==> config.mk <==
export PLATFORM = ihp-sg13g2
export DESIGN_NAME = imm_gen_pipe
export DESIGN_NICKNAME = d
export VERILOG_FILES = /design/src/rtl/imm_pkg.sv /design/src/rtl/imm_gen_pipe_decode.sv /design/src/rtl/imm_gen_pipe.sv
export SDC_FILE = /design/constraint.sdc
export NUM_CORES = 1
export LEC_CHECK = 0
export BUFFER_PORTS_ARGS = -buffer_cell sg13g2_buf_2
export CAP_MARGIN = 20
export CORE_MARGIN = 20
export CORE_UTILIZATION = 50
export CTS_BUF_LIST = sg13g2_buf_2 sg13g2_buf_4 sg13g2_buf_8
export CTS_CLUSTER_DIAMETER = 50
export CTS_CLUSTER_SIZE = 5
export DETAILED_ROUTE_END_ITERATION = 16
export GPL_ROUTABILITY_DRIVEN = 0
export PLACE_DENSITY = 0.73
export SLEW_MARGIN = 20
export SYNTH_ARGS = -nofsm -noshare
export SYNTH_HDL_FRONTEND = slang
export SYNTH_HIERARCHICAL = 1
export SYNTH_SLANG_ARGS = --single-unit
==> constraint.sdc <==
create_clock -name clk -period 1.47 [get_ports clk]
set_input_delay 0.0735 -clock clk [delete_from_list [all_inputs] [get_ports clk]]
set_output_delay 0.0735 -clock clk [all_outputs]
set_load 0.02 [all_outputs]
==> src/rtl/imm_pkg.sv <==
// Shared types and opcode constants for the immediate generator.
package imm_pkg;

  typedef enum logic [2:0] {
    FMT_NONE = 3'd0,
    FMT_I    = 3'd1,
    FMT_S    = 3'd2,
    FMT_B    = 3'd3,
    FMT_U    = 3'd4,
    FMT_J    = 3'd5,
    FMT_SH   = 3'd6,
    FMT_CSR  = 3'd7
  } fmt_e;

  localparam logic [6:0] OPC_LUI    = 7'b0110111;
  localparam logic [6:0] OPC_AUIPC  = 7'b0010111;
  localparam logic [6:0] OPC_JAL    = 7'b1101111;
  localparam logic [6:0] OPC_JALR   = 7'b1100111;
  localparam logic [6:0] OPC_BRANCH = 7'b1100011;
  localparam logic [6:0] OPC_LOAD   = 7'b0000011;
  localparam logic [6:0] OPC_STORE  = 7'b0100011;
  localparam logic [6:0] OPC_OPIMM  = 7'b0010011;
  localparam logic [6:0] OPC_OP     = 7'b0110011;
  localparam logic [6:0] OPC_SYSTEM = 7'b1110011;

endpackage

==> src/rtl/imm_gen_pipe_decode.sv <==
// Combinational format classification and immediate extraction.
// SYSTEM/CSR immediates are decoded only when IMM_GEN_CSR_EN is defined.
module imm_decode
  import imm_pkg::*;
#(
  parameter int unsigned XLEN = 32
) (
  input  logic [31:0]     instr,
  output logic [XLEN-1:0] imm,
  output fmt_e            fmt,
  output logic            illegal
);

  logic        s;
  logic [2:0]  funct3;
  logic [63:0] w;

  assign s      = instr[31];
  assign funct3 = instr[14:12];

  // Built at 64 bits and truncated so one expression serves both XLEN values.
  always_comb begin
    w       = '0;
    fmt     = FMT_NONE;
    illegal = 1'b0;
    case (instr[6:0])
      OPC_LUI, OPC_AUIPC: begin
        fmt = FMT_U;
        w   = {{32{s}}, instr[31:12], 12'h000};
      end
      OPC_JAL: begin
        fmt = FMT_J;
        w   = {{44{s}}, instr[19:12], instr[20], instr[30:21], 1'b0};
      end
      OPC_JALR, OPC_LOAD: begin
        fmt = FMT_I;
        w   = {{52{s}}, instr[31:20]};
      end
      OPC_OPIMM: begin
        if (funct3 == 3'b001 || funct3 == 3'b101) begin
          fmt = FMT_SH;
          if (XLEN == 64) begin
            w = {58'b0, instr[25:20]};
          end else begin
            w       = {59'b0, instr[24:20]};
            illegal = instr[25];
          end
        end else begin
          fmt = FMT_I;
          w   = {{52{s}}, instr[31:20]};
        end
      end
      OPC_BRANCH: begin
        fmt = FMT_B;
        w   = {{52{s}}, instr[7], instr[30:25], instr[11:8], 1'b0};
      end
      OPC_STORE: begin
        fmt = FMT_S;
        w   = {{52{s}}, instr[31:25], instr[11:7]};
      end
      OPC_OP: begin
        fmt = FMT_NONE;
      end
`ifdef IMM_GEN_CSR_EN
      OPC_SYSTEM: begin
        case (funct3)
          3'b000:  fmt = FMT_NONE;
          3'b100:  illegal = 1'b1;
          default: begin
            fmt = FMT_CSR;
            w   = {47'b0, (funct3[2] ? instr[19:15] : 5'b0), instr[31:20]};
          end
        endcase
      end
`else
      OPC_SYSTEM: begin
        illegal = 1'b1;
      end
`endif
      default: begin
        illegal = 1'b1;
      end
    endcase
  end

  assign imm = XLEN'(w);

endmodule

==> src/rtl/imm_gen_pipe.sv <==
// Registered immediate generator stage with a 2-entry skid buffer.
// Optional CSR decode is selected by IMM_GEN_CSR_EN in imm_decode.
module imm_gen_pipe
  import imm_pkg::*;
#(
  parameter int unsigned XLEN  = 32,
  parameter int unsigned TAG_W = 32
) (
  input  logic             clk,
  input  logic             rst_n,
  input  logic             flush,
  input  logic             in_valid,
  output logic             in_ready,
  input  logic [31:0]      in_instr,
  input  logic [TAG_W-1:0] in_tag,
  output logic             out_valid,
  input  logic             out_ready,
  output logic [XLEN-1:0]  out_imm,
  output fmt_e             out_fmt,
  output logic             out_illegal,
  output logic [TAG_W-1:0] out_tag
);

  logic [XLEN-1:0]  dec_imm;
  fmt_e             dec_fmt;
  logic             dec_illegal;

  logic             main_valid;
  logic [XLEN-1:0]  main_imm;
  fmt_e             main_fmt;
  logic             main_illegal;
  logic [TAG_W-1:0] main_tag;

  logic             skid_valid;
  logic [XLEN-1:0]  skid_imm;
  fmt_e             skid_fmt;
  logic             skid_illegal;
  logic [TAG_W-1:0] skid_tag;

  logic             in_fire;
  logic             main_load;

  imm_decode #(.XLEN(XLEN)) u_decode (
    .instr   (in_instr),
    .imm     (dec_imm),
    .fmt     (dec_fmt),
    .illegal (dec_illegal)
  );

  assign in_ready  = ~skid_valid;
  assign in_fire   = in_valid & in_ready;
  assign main_load = ~main_valid | out_ready;

  // Skid is only ever full while main is full, so draining skid into main
  // never coincides with an input being accepted.
  always_ff @(posedge clk or negedge rst_n) begin
    if (!rst_n) begin
      main_valid   <= 1'b0;
      main_imm     <= '0;
      main_fmt     <= FMT_NONE;
      main_illegal <= 1'b0;
      main_tag     <= '0;
      skid_valid   <= 1'b0;
      skid_imm     <= '0;
      skid_fmt     <= FMT_NONE;
      skid_illegal <= 1'b0;
      skid_tag     <= '0;
    end else if (flush) begin
      main_valid <= 1'b0;
      skid_valid <= 1'b0;
    end else if (main_load) begin
      if (skid_valid) begin
        main_valid   <= 1'b1;
        main_imm     <= skid_imm;
        main_fmt     <= skid_fmt;
        main_illegal <= skid_illegal;
        main_tag     <= skid_tag;
        skid_valid   <= 1'b0;
      end else begin
        main_valid <= in_fire;
        if (in_fire) begin
          main_imm     <= dec_imm;
          main_fmt     <= dec_fmt;
          main_illegal <= dec_illegal;
          main_tag     <= in_tag;
        end
      end
    end else if (in_fire) begin
      skid_valid   <= 1'b1;
      skid_imm     <= dec_imm;
      skid_fmt     <= dec_fmt;
      skid_illegal <= dec_illegal;
      skid_tag     <= in_tag;
    end
  end

  assign out_valid   = main_valid;
  assign out_imm     = main_imm;
  assign out_fmt     = main_fmt;
  assign out_illegal = main_illegal;
  assign out_tag     = main_tag;

endmodule

==> flow_metrics.py <==
metrics = {
    "floorplanning": {
        "n_tap_cell": 0,
        "ios": 139,
        "dieArea_mm2": 0.0383,
        "initial_core_util": 0.516,
        "fp.dieW_um": 196,
        "row_count": 40,
        "core-area_mm2": 0.0235,
        "dieHeight_um": 196,
    },
    "timing": {
        "period_minus_slack_ns": 1.36,
        "skew_ns": 0.00682,
        "drv_fanout": 1,
        "hold-worst-slack_ns": 0.0315,
        "setup_viol": 0,
        "rsz0062_at_grt": "false",
        "timing.fmax_mhz": 738,
        "tns_ns": 0,
        "slew_headroom": 0.824,
        "worst_pin_slew_ns": 0.442,
        "period_share": 0.922,
        "finalMaxSlewViolations": 0,
        "final_hold_viol_count": 0,
    },
    "routing": {
        "num_vias": 4632,
        "wl_um": 24000,
        "ant_nets": 0,
        "first_iter_violations": 186,
        "dr.pass1.iters": 4,
        "avgRoutedWirePerCell_um": 31.6,
        "via_per_inst": 6.09,
        "drc": 0,
    },
    "critical_path": {
        "reg2reg_from": "skid_valid",
        "worst-r2r-cell-count": 5,
        "endpoint_kind": "flip-flop",
        "cp-startpoint": "skid_valid",
        "required_ns": 1.65,
        "worstPathArrival_ns": 1.54,
        "start_kind": "flip-flop",
        "ff2ff_setup_slack_ns": 0.11,
        "timing.rr.end": "out_illegal",
        "cp_max_fo": 7,
        "crit_type": "reg2reg",
    },
    "layout": {
        "area_delta_synth_final_pct": 24.4,
        "final_core_util": 0.642,
        "fin_nets": 821,
        "final_layout_size_suffix_gt1_frac": 0.288,
        "num_antenna_cells": 0,
    },
    "global_route": {
        "grt_util_metal2": 0.204,
        "grtUsagemetal4": 0,
        "grt_pass1_vias": 5182,
        "busiest_layer": "Metal2",
        "grt_start_max_net_pins": 17,
        "grt.total_usage": 0.0835,
        "metal3_usage": 0.138,
        "grt_pass1_wl_um": 36600,
        "antenna_found_initial": 0,
        "grt_overflow": 0,
    },
    "synthesis": {
        "synthesis.area_mm2": 0.0121,
        "yosysMostFrequentCell": "mux2_1",
        "synthDistinctLibCells": 28,
        "yosys_warnings": 4,
        "yosys.area.top_type": "dfrbpq_1",
        "yosysTopAreaCellShare": 0.557,
        "ys_ff_latch": 138,
        "synth_common_cells": "mux2_1 (196), dfrbpq_1 (138), o21ai_1 (28)",
        "syn_nets": 556,
        "synth_seq_area_share": 0.557,
        "synth_area_leaders": "dfrbpq_1 (56%), mux2_1 (29%), buf_8 (2.5%), o21ai_1 (2.1%), buf_16 (1.9%)",
        "netlist_instances": 487,
        "ys_dominant_reg_cell": "dfrbpq_1",
        "avgSynthCellArea_um2": 24.9,
    },
    "run_status": {
        "status": "finished with violations",
        "violations": "max-fanout violations",
    },
    "clock_network": {
        "cts_root_buffer": "buf_8",
        "cts_inserted_buffers": 49,
        "cts.clk_slew.worst_paths_ns": 0.03,
        "clock_path_buffers": 3,
        "clk_latency_ns": 0.30,
        "cts_resized": 0,
        "htree_levels": 5,
        "clkSinkCount": 138,
        "tritoncts": "built",
    },
    "place": {
        "hpwlAfterDp_um": 18000,
        "port-buffer-count": 138,
    },
    "hold_path": {
        "holdPathStages": 3,
        "hold_end": "skid_valid",
        "hold_class": "in2reg",
        "hold_start": "in_valid",
    },
    "power_and_ir_drop": {
        "peakVddDrop_mv": 10.6,
        "leakage_nw": 653,
        "powerDensity_mw_per_mm2": 692,
    },
    "flow_run": {
        "maxCapViolCount": 0,
    },
}
[layout make-up]
class / instances / area [um2]
fillers: 1086 / 8410
flip-flops and latches: 138 / 6760
multi-input cells: 307 / 4660
repair buffers: 246 / 2420
clock buffers: 49 / 1160
clock inverters: 10 / 54.4
inverters: 10 / 54.4
[placed cells by master (no fill, tap or decap)]
cell type / count
a21oi_1: 3
a221oi_1: 1
a22oi_1: 3
and2_1: 3
buf_1: 56
buf_2: 153
buf_4: 1
buf_8: 52
dfrbpq_1: 138
dlygate4sd3_1: 33
inv_1: 20
mux2_1: 196
mux2_2: 8
nand2_1: 23
nand2b_1: 5
nand2b_2: 1
nand3_1: 10
nand3b_1: 2
nor2_1: 5
nor2_2: 1
nor2b_1: 9
nor3_1: 3
nor3_2: 2
nor4_1: 1
nor4_2: 1
o21ai_1: 28
or2_1: 1
or3_1: 1
[kinds of logic after synthesis]
logic type | share of synthesized area
DFF | 0.557
muxes | 0.306
and+or+nand+nor | 0.0505
AOI/OAI and AO/OA | 0.0270
buffers and inverters | 0.0593
[through the flow]
stage          instance area, um2  setup slack, ns  cells  total power, mW
6_report                    15100            0.114    760             10.4
5_1_grt                     15100           0.0236    760             10.8
3_5_place_dp                13400           0.0695    668             6.76
3_3_place_gp                13400            0.132    668             6.72
4_1_cts                     15100            0.117    760             10.5
2_1_floorplan               12100            0.342    487             6.38
[state kept, by name, summed over array words and instances (netlist names)]
signal / cells
skid_illegal: 1
out_tag: 32
out_valid: 1
skid_imm: 32
skid_tag: 32
out_imm: 32
out_illegal: 1
skid_fmt: 3
skid_valid: 1
out_fmt: 3
[worst max path at each step]
stage	endpoint	slack [ns]
CTS	out_illegal	0.12
global placement	out_illegal	0.13
detailed placement	out_imm[12]	0.07
floorplan	out_imm[21]	0.34
global route	out_fmt[2]	0.02
finish	out_illegal	0.11
[per-layer routing]
layer   wire (um)  up-vias  share of wire
Metal2      12800     2180           0.53
Metal1          -     2387              -
Metal3      10800       65           0.45
Metal5          0        -              0
Metal4        431        0          0.018
[worst max-delay path, stage by stage, from the launching register on]
cell and delay [ns]:
dfrbpq_1 0.27, buf_1 0.21, buf_1 0.17, buf_1 0.23, mux2_1 0.22, mux2_1 0.12
[power breakdown]
part / switching, mW / internal (mW)
sequential: 0.155 / 5.66
combinational: 0.421 / 0.544
clock: 1.22 / 2.45
[timing repair]
action                    4_1_cts  5_1_grt
hold buffers                   33        0
hold endpoints to repair       34        0
setup buffers                   0        0
(Power assumes the default switching activity.)
